$ cat config.mk
export PLATFORM = asap7
export DESIGN_NAME = charge_controller_param_flat
export DESIGN_NICKNAME = d
export VERILOG_FILES = /design/src/rtl/charge_controller_param_if.sv /design/src/rtl/charge_controller_param.sv /design/src/flat_wrapper.sv
export SDC_FILE = /design/constraint.sdc
export NUM_CORES = 1
export LEC_CHECK = 0
export BUFFER_PORTS_ARGS = -buffer_cell BUFx4_ASAP7_75t_R
export CORE_MARGIN = 1.5
export CORE_UTILIZATION = 30
export CORNER = TC
export CTS_BUF_LIST = BUFx4_ASAP7_75t_R
export DETAILED_ROUTE_END_ITERATION = 6
export GPL_ROUTABILITY_DRIVEN = 0
export GPL_TIMING_DRIVEN = 0
export PLACE_DENSITY = 0.53
export SLEW_MARGIN = 20
export SYNTH_ARGS = -nofsm -noshare
export SYNTH_HDL_FRONTEND = slang
export SYNTH_SLANG_ARGS = --single-unit
$ cat constraint.sdc
# times in ps, capacitances in fF
create_clock -name clk -period 497 [get_ports clk]
set_input_delay 74.55 -clock clk [delete_from_list [all_inputs] [get_ports clk]]
set_output_delay 74.55 -clock clk [all_outputs]
set_load 1 [all_outputs]
$ cat src/rtl/charge_controller_param_if.sv
// Keypad-to-controller and controller-to-display/relay signal bundle for the
// coin-operated charger. The keypad side is the master and the controller is the slave.
interface charge_controller_param_if #(
  parameter int unsigned MONEY_W = 5,
  parameter int unsigned TIME_W  = 6
);
  logic [3:0]         key_value;
  logic               press;
  logic               no_display;
  logic               timing;
  logic [MONEY_W-1:0] all_money;
  logic [TIME_W-1:0]  remaining_time;
  logic [1:0]         state;
  logic [2:0]         digit_count;
  logic               charge_done;

  modport master (
    output key_value, press,
    input  no_display, timing, all_money, remaining_time, state, digit_count, charge_done
  );

  modport slave (
    input  key_value, press,
    output no_display, timing, all_money, remaining_time, state, digit_count, charge_done
  );
endinterface

$ cat src/rtl/charge_controller_param.sv
// Coin-operated charger controller. It takes keypad strobes, accumulates a decimal
// payment, and then counts the charging time down. Every output is registered.
module charge_controller_param #(
  parameter int unsigned TICK_DIV       = 1000,
  parameter int unsigned N_DIGITS       = 2,
  parameter int unsigned MAX_MONEY      = 20,
  parameter int unsigned SEC_PER_UNIT   = 2,
  parameter int unsigned IDLE_TIMEOUT_S = 10,
  parameter int unsigned MONEY_W        = 5,
  parameter int unsigned TIME_W         = 6
) (
  input logic                      clk,
  input logic                      rst_n,
  charge_controller_param_if.slave kbus
);

  typedef enum logic [1:0] {
    S_IDLE   = 2'd0,
    S_READY  = 2'd1,
    S_ENTRY  = 2'd2,
    S_CHARGE = 2'd3
  } state_e;

  localparam logic [3:0] KEY_START   = 4'hA;
  localparam logic [3:0] KEY_CLEAR   = 4'hB;
  localparam logic [3:0] KEY_CONFIRM = 4'hC;
  localparam logic [3:0] KEY_BACK    = 4'hD;

  localparam int unsigned PRESC_W    = (TICK_DIV > 1) ? $clog2(TICK_DIV) : 1;
  localparam int unsigned IDLE_LIMIT = IDLE_TIMEOUT_S * TICK_DIV;
  localparam int unsigned IDLE_W     = (IDLE_LIMIT > 1) ? $clog2(IDLE_LIMIT) : 1;
  localparam int unsigned SUM_W      = MONEY_W + 4;

  localparam logic [PRESC_W-1:0] PRESC_TOP = PRESC_W'(TICK_DIV - 1);
  localparam logic [IDLE_W-1:0]  IDLE_TOP  = IDLE_W'(IDLE_LIMIT - 1);
  localparam logic [2:0]         MAX_DIG   = 3'(N_DIGITS);
  localparam logic [SUM_W-1:0]   SAT_SUM   = SUM_W'(MAX_MONEY);

  state_e               state_q, state_d;
  logic [MONEY_W-1:0]   money_q, money_d;
  logic [2:0]           digits_q, digits_d;
  logic [TIME_W-1:0]    time_q, time_d;
  logic [PRESC_W-1:0]   presc_q, presc_d;
  logic [IDLE_W-1:0]    idle_q, idle_d;
  logic                 no_display_q, no_display_d;
  logic                 timing_q, timing_d;
  logic                 done_q, done_d;

  logic                 key_is_digit;
  logic                 idle_expired;
  logic [SUM_W-1:0]     money_sum;
  logic [MONEY_W-1:0]   money_next_digit;
  logic [MONEY_W-1:0]   money_div10;
  logic [TIME_W-1:0]    time_load;

  // The digit is appended at a width that cannot overflow, and it is clamped
  // only afterwards. Saturation therefore always lands exactly on MAX_MONEY.
  always_comb begin
    key_is_digit     = (kbus.key_value <= 4'd9);
    idle_expired     = (idle_q == IDLE_TOP);
    money_sum        = ({4'd0, money_q} * SUM_W'(10)) + SUM_W'(kbus.key_value);
    money_next_digit = (money_sum > SAT_SUM) ? MONEY_W'(MAX_MONEY) : money_sum[MONEY_W-1:0];
    money_div10      = MONEY_W'({4'd0, money_q} / SUM_W'(10));
    time_load        = TIME_W'(money_q * SEC_PER_UNIT);
  end

  // NOTE: every next-state signal is given its hold value first. With that default
  // no branch can leave a signal unassigned, so no latch is inferred.
  always_comb begin
    state_d  = state_q;
    money_d  = money_q;
    digits_d = digits_q;
    time_d   = time_q;
    presc_d  = presc_q;
    done_d   = 1'b0;

    unique case (state_q)
      S_IDLE: begin
        if (kbus.press && kbus.key_value == KEY_START) begin
          state_d = S_READY;
        end
      end

      S_READY: begin
        if (kbus.press) begin
          if (key_is_digit) begin
            state_d  = S_ENTRY;
            money_d  = money_next_digit;
            digits_d = 3'd1;
          end
        end else if (idle_expired) begin
          state_d = S_IDLE;
          money_d  = '0;
          digits_d = '0;
        end
      end

      S_ENTRY: begin
        if (kbus.press) begin
          if (key_is_digit) begin
            if (digits_q < MAX_DIG) begin
              money_d  = money_next_digit;
              digits_d = digits_q + 3'd1;
            end
          end else begin
            unique case (kbus.key_value)
              KEY_CLEAR: begin
                state_d  = S_READY;
                money_d  = '0;
                digits_d = '0;
              end
              KEY_CONFIRM: begin
                if (money_q != '0) begin
                  state_d = S_CHARGE;
                  time_d  = time_load;
                  presc_d = '0;
                end
              end
              KEY_BACK: begin
                money_d  = money_div10;
                digits_d = digits_q - 3'd1;
                if (digits_q == 3'd1) begin
                  state_d = S_READY;
                end
              end
              default: ;
            endcase
          end
        end else if (idle_expired) begin
          state_d  = S_IDLE;
          money_d  = '0;
          digits_d = '0;
        end
      end

      S_CHARGE: begin
        // Keys are deliberately not decoded here. Only reset can end a charge early.
        if (presc_q == PRESC_TOP) begin
          presc_d = '0;
          time_d  = time_q - TIME_W'(1);
          if (time_q == TIME_W'(1)) begin
            state_d  = S_READY;
            money_d  = '0;
            digits_d = '0;
            done_d   = 1'b1;
          end
        end else begin
          presc_d = presc_q + PRESC_W'(1);
        end
      end

      default: state_d = S_IDLE;
    endcase

    // Any strobe, even one for an ignored key, counts as user activity.
    if (kbus.press || (state_d != state_q) ||
        !((state_q == S_READY) || (state_q == S_ENTRY))) begin
      idle_d = '0;
    end else begin
      idle_d = idle_q + IDLE_W'(1);
    end

    no_display_d = (state_d == S_IDLE);
    timing_d     = (state_d == S_CHARGE);
  end

  // NOTE: the state registers use non-blocking assignments. All flops then sample
  // their _d values from before the edge, whatever order the statements run in.
  always_ff @(posedge clk or negedge rst_n) begin
    if (!rst_n) begin
      state_q      <= S_IDLE;
      money_q      <= '0;
      digits_q     <= '0;
      time_q       <= '0;
      presc_q      <= '0;
      idle_q       <= '0;
      no_display_q <= 1'b1;
      timing_q     <= 1'b0;
      done_q       <= 1'b0;
    end else begin
      state_q      <= state_d;
      money_q      <= money_d;
      digits_q     <= digits_d;
      time_q       <= time_d;
      presc_q      <= presc_d;
      idle_q       <= idle_d;
      no_display_q <= no_display_d;
      timing_q     <= timing_d;
      done_q       <= done_d;
    end
  end

  // The display shows remaining_time only while charging, so it is masked outside CHARGE.
  assign kbus.state          = state_q;
  assign kbus.all_money      = money_q;
  assign kbus.digit_count    = digits_q;
  assign kbus.remaining_time = (state_q == S_CHARGE) ? time_q : '0;
  assign kbus.no_display     = no_display_q;
  assign kbus.timing         = timing_q;
  assign kbus.charge_done    = done_q;

endmodule

$ cat src/flat_wrapper.sv
// flat-port wrapper written by rule: the top's interface ports become plain ports
module charge_controller_param_flat 
#(
  parameter int unsigned TICK_DIV       = 1000,
  parameter int unsigned N_DIGITS       = 2,
  parameter int unsigned MAX_MONEY      = 20,
  parameter int unsigned SEC_PER_UNIT   = 2,
  parameter int unsigned IDLE_TIMEOUT_S = 10,
  parameter int unsigned MONEY_W        = 5,
  parameter int unsigned TIME_W         = 6
)
  (clk, rst_n, kbus_key_value, kbus_press, kbus_no_display, kbus_timing, kbus_all_money, kbus_remaining_time, kbus_state, kbus_digit_count, kbus_charge_done);
  charge_controller_param_if #(.MONEY_W(MONEY_W), .TIME_W(TIME_W)) kbus_i ();
  input logic clk;
  input logic rst_n;
  input wire logic [$bits(kbus_i.key_value)-1:0] kbus_key_value;
  input wire logic [$bits(kbus_i.press)-1:0] kbus_press;
  output wire logic [$bits(kbus_i.no_display)-1:0] kbus_no_display;
  output wire logic [$bits(kbus_i.timing)-1:0] kbus_timing;
  output wire logic [$bits(kbus_i.all_money)-1:0] kbus_all_money;
  output wire logic [$bits(kbus_i.remaining_time)-1:0] kbus_remaining_time;
  output wire logic [$bits(kbus_i.state)-1:0] kbus_state;
  output wire logic [$bits(kbus_i.digit_count)-1:0] kbus_digit_count;
  output wire logic [$bits(kbus_i.charge_done)-1:0] kbus_charge_done;
  assign kbus_i.key_value = kbus_key_value;
  assign kbus_i.press = kbus_press;
  assign kbus_no_display = kbus_i.no_display;
  assign kbus_timing = kbus_i.timing;
  assign kbus_all_money = kbus_i.all_money;
  assign kbus_remaining_time = kbus_i.remaining_time;
  assign kbus_state = kbus_i.state;
  assign kbus_digit_count = kbus_i.digit_count;
  assign kbus_charge_done = kbus_i.charge_done;
  charge_controller_param #(.TICK_DIV(TICK_DIV), .N_DIGITS(N_DIGITS), .MAX_MONEY(MAX_MONEY), .SEC_PER_UNIT(SEC_PER_UNIT), .IDLE_TIMEOUT_S(IDLE_TIMEOUT_S), .MONEY_W(MONEY_W), .TIME_W(TIME_W)) u_core (.clk(clk), .rst_n(rst_n), .kbus(kbus_i));
endmodule
==> Flow_metrics.wiki, run 1 <==
{| class="wikitable"
! Metric !! Value
|-
| Clock period minus worst slack || 431 ps
|-
| Dominant cell type by area after synthesis || DFFASRHQNx1
|-
| Worst Path Class, Setup || reg -> reg
|-
| Number of pins with negative max-slew slack in the final report || 0
|-
| Post-synthesis cell area || 41.5 um^2
|-
| Post-synthesis average cell area || 0.136 um^2
|-
| Number of nets with antenna violations after routing || 0
|-
| Initial Utilization || 30.5%
|-
| Distinct cell type count of the synthesized netlist || 36
|-
| Maximum vdd ir drop || 1.55 mV
|-
| Part of the total power dissipated in sequential elements || 31.4%
|-
| Routed vias || 3054
|-
| Boundary pin count || 26
|-
| Final setup margin || 65.9 ps
|-
| Maximum fanout along the worst path || 7
|-
| Number of global-route vias before repair || 2761
|-
| Setup slack at placement || 75.5 ps
|-
| Clock skew after layout || 4.38 ps
|-
| Setup Fix Bufs, Post-CTS || 0
|-
| Drt first-iter violations || 91
|-
| Fraction of final layout cells with drive strength greater than 1 || 30.2%
|-
| Share of the cycle needed by the critical path after routing || 86.7%
|-
| Maximum operating frequency || 2320 MHz
|-
| Die H || 14.8 um
|-
| Yosys warns || 1
|-
| Number of search-and-repair iterations in the first detailed-routing pass || 4
|-
| Net switching power figure || 0.135 mW
|-
| Post-Syn Instances || 304
|-
| # rows || 43
|-
| Pwr per Cell Area || 6570 mW/mm^2
|-
| Biggest area contributors in the synthesized netlist || DFFASRHQNx1 (39%), OA21x2 (4.9%), AO21x1 (4.2%)
|-
| Transition time of the tightest slew-check pin || 113 ps
|-
| Total Neg Setup Slack || 0 ps
|-
| Clock buffers created by TritonCTS || 5
|-
| Most frequent cells in the layout || DFFASRHQNx1 (43), TIEHIx1 (43), INVx1 (34)
|-
| Worst hold-check path type || in -> async
|-
| Ratio of routed vias to standard cells || 6.60
|-
| First-pass GRT wire length || 1370 um
|-
| Number of endpoints failing setup at the final stage || 0
|-
| Leak pwr || 35.8 nW
|-
| Max-cap viol count || 0
|-
| Required time at the endpoint of the critical path || 540 ps
|-
| Skew-Pair Late Insertion Delay || 58 ps
|-
| Maximum level of the CTS H-tree || 2
|-
| Die footprint || 218 um^2
|-
| Syn-to-layout area delta || 18.0%
|-
| Flop and latch count out of synthesis || 43
|-
| Global routing usage summed across all routing layers || 4.88%
|-
| Switching part of the total power || 42.0%
|-
| P_int || 0.186 mW
|-
| Pin count of the biggest net entering global routing || 44
|-
| Final HPWL DP || 631 um
|-
| Share of power burned in the clock network || 17.8%
|-
| Clock-pin slew of the registers on the worst-case setup and hold paths || 26 ps
|-
| Detailed-route wire length || 853 um
|-
| Unrepaired setup endpoints after global routing || no
|-
| Final-report hold violation count || 0
|-
| Final nets || 386
|-
| Number of DRC violations after detailed routing || 0
|-
| TritonCTS clock tree || built
|-
| Number of buffers added to fix hold violations after cts || 0
|-
| Headroom to the max-slew limit || 64.6%
|-
| Share of synthesized area occupied by flip-flops and latches || 39.3%
|-
| Width of the die || 14.8 um
|-
| Clock root buffer || BUFx4
|-
| Status || finished, final reports clean
|-
| Share of Yosys cell area claimed by the top area cell type || 39.3%
|-
| Type of element capturing the critical path || register
|-
| Number of clock sinks seen by CTS || 43
|-
| Wire per inst || 1.84 um
|-
| Buffers on Ports || 23
|-
| CP Data Arrival Time || 474 ps
|-
| N_diodes || 0
|-
| Combinational group share of total power || 50.8%
|-
| Number of cells upsized or downsized after cts || 0
|-
| CORE AREA || 136 um^2
|-
| Final global-route overflow total || 0
|-
| Setup crit start kind || register
|-
| Maximum buffer depth of the clock tree || 2
|}
[per-layer routing]
layer / part of all wire, % / track usage [%] / wire [um]
M2: 44 / 11.7 / 377
M3: 47 / 9.25 / 397
M4: 6.9 / 1.64 / 59
M5: 2.1 / 1.27 / 18
M6: 0 / 0 / 0
M7: 0 / 0 / 0
[Yosys cell counts]
library cell  number
OR2x2              8
AOI22x1            2
INVx1             34
DFFASRHQNx1       43
NOR2x1            11
OAI21x1           13
NAND3x1            1
OR4x1              4
OR5x1              4
BUFx2             16
AOI21x1            4
AO32x1            12
NOR3x1             5
OA21x2            20
AND4x1             8
AND3x1            13
AND2x2            19
FAx1               3
OR3x1             15
OR3x2              1
TIEHIx1            1
XOR2x2             4
BUFx3              1
AND5x1             1
AO22x1             5
OA31x2             1
AO21x1            20
XNOR2x2            5
AO221x1            1
AND3x2             1
MAJx2              2
OA211x2            3
AOI221x1           2
OA22x2             2
NAND2x1           17
OAI22x1            2
[power by group through the flow]
stage / Combinational, mW / Sequential [mW] / Clock [mW]
global route: 0.171 / 0.102 / 0.0631
global placement: 0.162 / 0.103 / 0
detailed placement: 0.163 / 0.103 / 0
finish: 0.163 / 0.101 / 0.0572
floorplan: 0.131 / 0.102 / 0
CTS: 0.163 / 0.101 / 0.0595
[sequential cells by signal, indices dropped and copies added, names as in the netlist]
name	flops
u_core.kbus.timing	1
u_core.time_q	6
u_core.presc_q	10
u_core.kbus.state	2
u_core.kbus.all_money	5
u_core.kbus.no_display	1
u_core.idle_q	14
u_core.kbus.digit_count	3
u_core.kbus.charge_done	1
[path summary, 6_finish.rpt]
| kind | from | end | slack, ps | cells past startpoint |
|---|---|---|---|---|
| max | u_core.kbus.all_money[0] | u_core.kbus.all_money[0] | 66 | 10 |
| min | rst_n | u_core.kbus.digit_count[1] | 31 | 1 |
| max reg2reg | u_core.kbus.all_money[0] | u_core.kbus.all_money[0] | 66 | 10 |
| min reg2reg | u_core.time_q[3] | u_core.time_q[3] | 66 | 1 |
| max in group asynchronous | rst_n | u_core.kbus.no_display | 413 | 1 |
| min in group clk | u_core.time_q[3] | u_core.time_q[3] | 66 | 1 |
[critical path: stages, from the launching register on]
cell,delay (ps)
DFFASRHQNx1,57
BUFx2,29
INVx1,25
AND2x2,30
FAx1,27
FAx1,86
OR3x1,44
AOI221x1,43
AND3x1,32
OA21x2,21
OA22x2,21
[logic make-up (layout without fill, tap and decap cells)]
group | after synthesis | in the layout | share of synthesized area [%]
other cells | 1 | 43 | 0.105
buf+inv | 51 | 82 | 6.61
fa+ha+maj | 5 | 5 | 2.11
simple gates | 108 | 108 | 24.7
xor+xnor | 9 | 9 | 3.48
compound gates | 87 | 87 | 23.7
flops | 43 | 43 | 39.3
[cell type report]
class | count | area, um^2
timing repair buffer | 23 | 2.35
sequential | 43 | 16.3
tie | 43 | 1.88
clock buffer | 6 | 0.612
clock inverter | 2 | 0.146
multi-input combinational | 209 | 22.4
tap | 86 | 2.51
buffer | 17 | 1.25
inverter | 34 | 1.49
fill | 678 | 87.1
[per-stage QoR]
step	util, %	total power, mW	cells	hold slack, ps	area (um^2)
after floorplan	-	0.232	346	47.9	43.3
after global placement	35.4	0.265	455	66.4	48.2
after detailed placement	35.4	0.266	455	67.2	48.2
final	36.0	0.321	463	31.0	48.9
after global routing	36.0	0.336	463	31.0	48.9
after CTS	36.0	0.324	463	34.1	48.9
Power figures use the tool's default switching activity.
==> inputs of run 2 (changes only) <==
--- a/config.mk
+++ b/config.mk
@@ -6,13 +6,14 @@
 export NUM_CORES = 1
 export LEC_CHECK = 0
 export BUFFER_PORTS_ARGS = -buffer_cell BUFx4_ASAP7_75t_R
-export CORE_MARGIN = 1.5
+export CORE_MARGIN = 1.2
 export CORE_UTILIZATION = 30
 export CORNER = TC
 export CTS_BUF_LIST = BUFx4_ASAP7_75t_R
 export DETAILED_ROUTE_END_ITERATION = 6
 export GPL_ROUTABILITY_DRIVEN = 0
-export GPL_TIMING_DRIVEN = 0
+export GPL_TIMING_DRIVEN = 1
+export MAX_ROUTING_LAYER = M5
 export PLACE_DENSITY = 0.53
 export SLEW_MARGIN = 20
 export SYNTH_ARGS = -nofsm -noshare
==> Flow_metrics.wiki, run 2 (same netlist as run 1, synthesis figures left out) <==
{| class="wikitable"
! Metric !! Value
|-
| Status || finished, final reports clean
|-
| Final global-route overflow total || 0
|-
| Switching part of the total power || 42.7%
|-
| Flip-flop count of the largest register after layout || 14
|-
| Initial Utilization || 31.3%
|-
| Detailed-route wire length || 885 um
|-
| Clock-pin slew of the registers on the worst-case setup and hold paths || 27 ps
|-
| Skew-Pair Late Insertion Delay || 58 ps
|-
| Final HPWL DP || 651 um
|-
| Maximum buffer depth of the clock tree || 2
|-
| Type of element capturing the critical path || register
|-
| Number of endpoints failing setup at the final stage || 0
|-
| Sum of buffers and inverters on the critical path || 1
|-
| Critical Path Slowest Stage Cell || DFFASRHQNx1
|-
| CP Data Arrival Time || 464 ps
|-
| Width of the die || 14.2 um
|-
| Ordered cell list for the critical path || INVx1 -> AND2x2 -> FAx1 -> FAx1 -> OR3x1 -> AOI221x1 -> AND3x1 -> OA21x2 -> OA22x2
|-
| Number of search-and-repair iterations in the first detailed-routing pass || 4
|-
| Setup crit start kind || register
|-
| Part of the total power dissipated in sequential elements || 35.4%
|-
| Number of pins with negative max-slew slack in the final report || 0
|-
| Largest registers in the final layout || u_core.idle_q: 14 flops, u_core.presc_q: 10 flops, u_core.time_q: 6 flops
|-
| Boundary pin count || 26
|-
| Maximum level of the CTS H-tree || 2
|-
| N_diodes || 0
|-
| Drt first-iter violations || 52
|-
| Maximum vdd ir drop || 1.93 mV
|-
| Unrepaired setup endpoints after global routing || no
|-
| Worst hold-check path type || in -> async
|-
| Share of the cycle needed by the critical path after routing || 84.5%
|-
| Clock period minus worst slack || 420 ps
|-
| Leak pwr || 34.3 nW
|-
| Setup Fix Bufs, Post-CTS || 0
|-
| Required time at the endpoint of the critical path || 541 ps
|-
| TritonCTS clock tree || built
|-
| Ratio of routed vias to standard cells || 6.81
|-
| Final nets || 372
|-
| Total Neg Setup Slack || 0 ps
|-
| Number of cells in the design after placement || 439
|-
| Share of power burned in the clock network || 17.6%
|-
| Transition time of the tightest slew-check pin || 113 ps
|-
| Worst Path Class, Setup || reg -> reg
|-
| Syn-to-layout area delta || 15.3%
|-
| Maximum operating frequency || 2380 MHz
|-
| Delay of the slowest cell on the worst path || 82 ps
|-
| Pin count of the biggest net entering global routing || 44
|-
| Combinational group share of total power || 47.0%
|-
| Non-filler instance count after layout || 446
|-
| Cell repeated most along the worst path || FAx1
|-
| Clock buffers created by TritonCTS || 5
|-
| Hold Worst Slack || 31.0 ps
|-
| Pwr per Cell Area || 6550 mW/mm^2
|-
| Maximum fanout along the worst path || 7
|-
| Final-report hold violation count || 0
|-
| Final standard cell utilization of the core || 36.1%
|-
| Max-cap viol count || 0
|-
| Buffers on Ports || 25
|-
| Clock root buffer || BUFx4
|-
| Number of global-route vias before repair || 2714
|-
| Most frequent cells in the layout || DFFASRHQNx1 (43), TIEHIx1 (43), INVx1 (34)
|-
| First-pass GRT wire length || 1400 um
|-
| Largest delay contributor family on the critical path || simple AND/OR/NAND/NOR gates
|-
| Routed vias || 3037
|-
| Fraction of final layout cells with drive strength greater than 1 || 27.3%
|-
| Clock skew after layout || 4.05 ps
|-
| Number of clock sinks seen by CTS || 43
|-
| Wire per inst || 1.98 um
|-
| Die H || 14.2 um
|-
| Number of cells upsized or downsized after cts || 0
|-
| CORE AREA || 132 um^2
|-
| Number of nets with antenna violations after routing || 0
|-
| Global routing usage summed across all routing layers || 7.18%
|-
| Number of buffers added to fix hold violations after cts || 0
|-
| Die footprint || 200 um^2
|-
| Headroom to the max-slew limit || 64.8%
|-
| Net switching power figure || 0.134 mW
|-
| P_int || 0.179 mW
|-
| Register with the most flip-flops || u_core.idle_q
|-
| # rows || 42
|-
| Number of DRC violations after detailed routing || 0
|}
[run 2: changes by cell type in the layout (fill, tap and decap cells not counted), sizes merged]
cell and change:
BUF -15
[run 2: cell type report]
| class | count | area, um^2 |
|---|---|---|
| tie | 43 | 1.88 |
| clock inverter | 2 | 0.160 |
| clock buffer | 5 | 0.510 |
| multi-input combinational | 209 | 22.4 |
| sequential | 43 | 16.3 |
| fill | 651 | 84.5 |
| tap | 84 | 2.45 |
| timing repair buffer | 26 | 2.64 |
| inverter | 34 | 1.49 |
[run 2: final timing paths]
check | to | cells past startpoint | from | slack, ps
min reg2reg | u_core.time_q[3] | 1 | u_core.time_q[3] | 67
max | u_core.kbus.all_money[0] | 9 | u_core.kbus.all_money[0] | 77
min | u_core.kbus.digit_count[0] | 1 | rst_n | 31
max reg2reg | u_core.kbus.all_money[0] | 9 | u_core.kbus.all_money[0] | 77
min in group clk | u_core.time_q[3] | 1 | u_core.time_q[3] | 67
max in group asynchronous | u_core.kbus.no_display | 1 | rst_n | 410
[run 2: per-layer routing]
| layer | global-route usage, % | share of wire [%] | wire, um |
|---|---|---|---|
| M2 | 12.3 | 41 | 362 |
| M3 | 11.3 | 50 | 441 |
| M4 | 1.50 | 6.0 | 53 |
| M5 | 1.61 | 3.3 | 29 |
| M6 | - | 0 | 0 |
| M7 | - | 0 | 0 |
[run 2: metrics by stage]
step	instance area [um^2]	setup WS [ps]	power, mW
final	47.8	76.8	0.313
after global routing	47.8	57.6	0.328
after CTS	47.8	76.8	0.317
after detailed placement	47.1	78.7	0.261
after global placement	47.1	90.9	0.260
after floorplan	43.3	111	0.232
[run 2: power by group through the flow]
stage,Clock (mW),Combinational [mW],Sequential (mW)
2_1_floorplan,0,0.131,0.102
3_3_place_gp,0,0.147,0.113
3_5_place_dp,0,0.148,0.113
4_1_cts,0.0579,0.148,0.111
5_1_grt,0.0604,0.156,0.112
6_report,0.0551,0.147,0.111
==> inputs of run 3 (changes only) <==
--- a/config.mk
+++ b/config.mk
@@ -14,7 +14,7 @@
 export GPL_ROUTABILITY_DRIVEN = 0
 export GPL_TIMING_DRIVEN = 1
 export MAX_ROUTING_LAYER = M5
-export PLACE_DENSITY = 0.53
+export PLACE_DENSITY = 0.54
 export SLEW_MARGIN = 20
 export SYNTH_ARGS = -nofsm -noshare
 export SYNTH_HDL_FRONTEND = slang
==> constraint.sdc (replaced) <==
# times in ps, capacitances in fF
create_clock -name clk -period 369 [get_ports clk]
set_input_delay 55.35 -clock clk [delete_from_list [all_inputs] [get_ports clk]]
set_output_delay 55.35 -clock clk [all_outputs]
set_load 1 [all_outputs]
==> Flow_metrics.wiki, run 3 (same netlist as run 1, synthesis figures left out) <==
{| class="wikitable"
! Metric !! Value
|-
| Status || finished, final reports clean
|-
| Routed vias || 3042
|-
| Clock period minus worst slack || 363 ps
|-
| Final standard cell utilization of the core || 37.7%
|-
| Flip-flop count of the largest register after layout || 14
|-
| Number of cells in the design after placement || 458
|-
| Share of the cycle needed by the critical path after routing || 98.4%
|-
| Maximum level of the CTS H-tree || 2
|-
| Worst Path Class, Setup || reg -> reg
|-
| Syn-to-layout area delta || 20.4%
|-
| Width of the die || 14.2 um
|-
| Number of DRC violations after detailed routing || 0
|-
| Number of clock sinks seen by CTS || 43
|-
| Delay of the slowest cell on the worst path || 70 ps
|-
| Non-filler instance count after layout || 469
|-
| Clock buffers created by TritonCTS || 5
|-
| Skew-Pair Late Insertion Delay || 59 ps
|-
| Final global-route overflow total || 0
|-
| Final-report hold violation count || 0
|-
| CORE AREA || 132 um^2
|-
| First-pass GRT wire length || 1380 um
|-
| Unrepaired setup endpoints after global routing || yes
|-
| Ordered cell list for the critical path || INVx3 -> AND2x4 -> FAx1 -> FAx1 -> BUFx3 -> OR3x1 -> AOI221x1 -> BUFx3 -> INVx1 -> AO21x1 -> AO32x1
|-
| Number of buffers added to fix hold violations after cts || 0
|-
| Buffers on Ports || 25
|-
| Seq. cell area || 16.3 um^2
|-
| Fraction of final layout cells with drive strength greater than 1 || 32.2%
|-
| Max-cap viol count || 0
|-
| Largest registers in the final layout || u_core.idle_q: 14 flops, u_core.presc_q: 10 flops, u_core.time_q: 6 flops
|-
| Type of element capturing the critical path || register
|-
| Number of global-route vias before repair || 2788
|-
| Most frequent cells in the layout || DFFASRHQNx1 (43), TIEHIx1 (43), INVx1 (32)
|-
| Clock root buffer || BUFx4
|-
| Wire per inst || 1.79 um
|-
| Boundary pin count || 26
|-
| Pwr Total || 0.467 mW
|-
| CP Data Arrival Time || 417 ps
|-
| Transition time of the tightest slew-check pin || 114 ps
|-
| Number of cells upsized or downsized after cts || 0
|-
| Setup crit start kind || register
|-
| Worst hold-check path type || in -> async
|-
| Critical Path Slowest Stage Cell || DFFASRHQNx1
|-
| # rows || 42
|-
| Maximum operating frequency || 2750 MHz
|-
| Die H || 14.2 um
|-
| Total area of multi-input combinational cells || 22.4 um^2
|-
| Detailed-route wire length || 841 um
|-
| Final HPWL DP || 634 um
|-
| Ratio of routed vias to standard cells || 6.49
|-
| Maximum fanout along the worst path || 5
|-
| Final nets || 394
|-
| Largest delay contributor family on the critical path || adder cells
|-
| Required time at the endpoint of the critical path || 423 ps
|-
| Fill cell total of the finished layout || 668
|-
| Maximum buffer depth of the clock tree || 2
|-
| Initial Utilization || 31.3%
|-
| Number of endpoints failing setup at the final stage || 0
|-
| N_diodes || 0
|-
| Hold Worst Slack || 13.8 ps
|-
| Leak pwr || 37.6 nW
|-
| Clock-pin slew of the registers on the worst-case setup and hold paths || 26 ps
|-
| Drt first-iter violations || 73
|-
| Pwr per Cell Area || 9340 mW/mm^2
|-
| Number of nets with antenna violations after routing || 0
|-
| Maximum vdd ir drop || 3.29 mV
|-
| Sum of buffers and inverters on the critical path || 4
|-
| Pin count of the biggest net entering global routing || 44
|-
| Register with the most flip-flops || u_core.idle_q
|-
| Global routing usage summed across all routing layers || 7.08%
|-
| Number of search-and-repair iterations in the first detailed-routing pass || 4
|-
| Die footprint || 200 um^2
|-
| Number of pins with negative max-slew slack in the final report || 0
|-
| Clock skew after layout || 4.07 ps
|-
| Headroom to the max-slew limit || 64.4%
|-
| TritonCTS clock tree || built
|}
-- run 3: cell types whose count changed in the layout (fill, tap and decap cells not counted), sizes merged --
cell  before  now
BUF       31   54
-- run 3: power breakdown --
part | internal [mW] | leakage [nW] | switching [mW]
clock | 0.0316 | 0.870 | 0.0464
combinational | 0.129 | 30.2 | 0.117
sequential | 0.117 | 6.50 | 0.0254
total | 0.278 | 37.6 | 0.189
-- run 3: cell type report --
type | instances | area share, %
clock buffers | 6 | 1.23
flip-flops and latches | 43 | 32.7
clock inverters | 2 | 0.292
inverters | 34 | 3.07
tie cells | 43 | 3.77
repair buffers | 48 | 9.14
multi-input cells | 209 | 44.9
well taps | 84 | 4.91
-- run 3: final timing paths --
path	from	depth (start not counted)	end	slack (ps)
min in group clk	kbus_press	3	u_core.kbus.digit_count[1]	63
hold / removal	rst_n	1	u_core.kbus.charge_done	14
setup / recovery	u_core.kbus.all_money[0]	11	u_core.kbus.all_money[4]	6
max in group asynchronous	rst_n	1	u_core.kbus.no_display	298
setup reg to reg	u_core.kbus.all_money[0]	11	u_core.kbus.all_money[4]	6
hold reg to reg	u_core.time_q[3]	1	u_core.time_q[3]	66
-- run 3: worst register-to-register path, stage delays in order, from the launching register on --
cell and delay, ps:
DFFASRHQNx1 70, INVx3 12, AND2x4 21, FAx1 29, FAx1 54, BUFx3 27, OR3x1 30, AOI221x1 30
BUFx3 29, INVx1 8, AO21x1 20, AO32x1 29
-- run 3: stage by stage --
step                instance area, um^2  setup WS [ps]  setup TNS (ps)
CTS                                49.7          0.334               0
detailed placement                 48.9        0.00855               0
global placement                   48.9           6.16               0
global route                       49.9          -10.1           -29.3
finish                             49.9           5.84               0
floorplan                          43.4          -4.28           -6.10
-- run 3: routing by layer --
metal	wire [um]	track usage (%)	vias to the layer above
M2	363	12.8	1731
M7	0	-	-
M5	15	1.22	0
M4	57	2.01	17
M6	0	-	0
M1	-	-	1179
M3	404	10.5	115
-- run 3: what timing repair did --
| action | in CTS | in global routing |
|---|---|---|
| pin swaps | 6 | 4 |
| setup buffers | 1 | 2 |
| endpoints found under the setup margin | 3 | 5 |
| endpoints found under the hold margin | 0 | 0 |
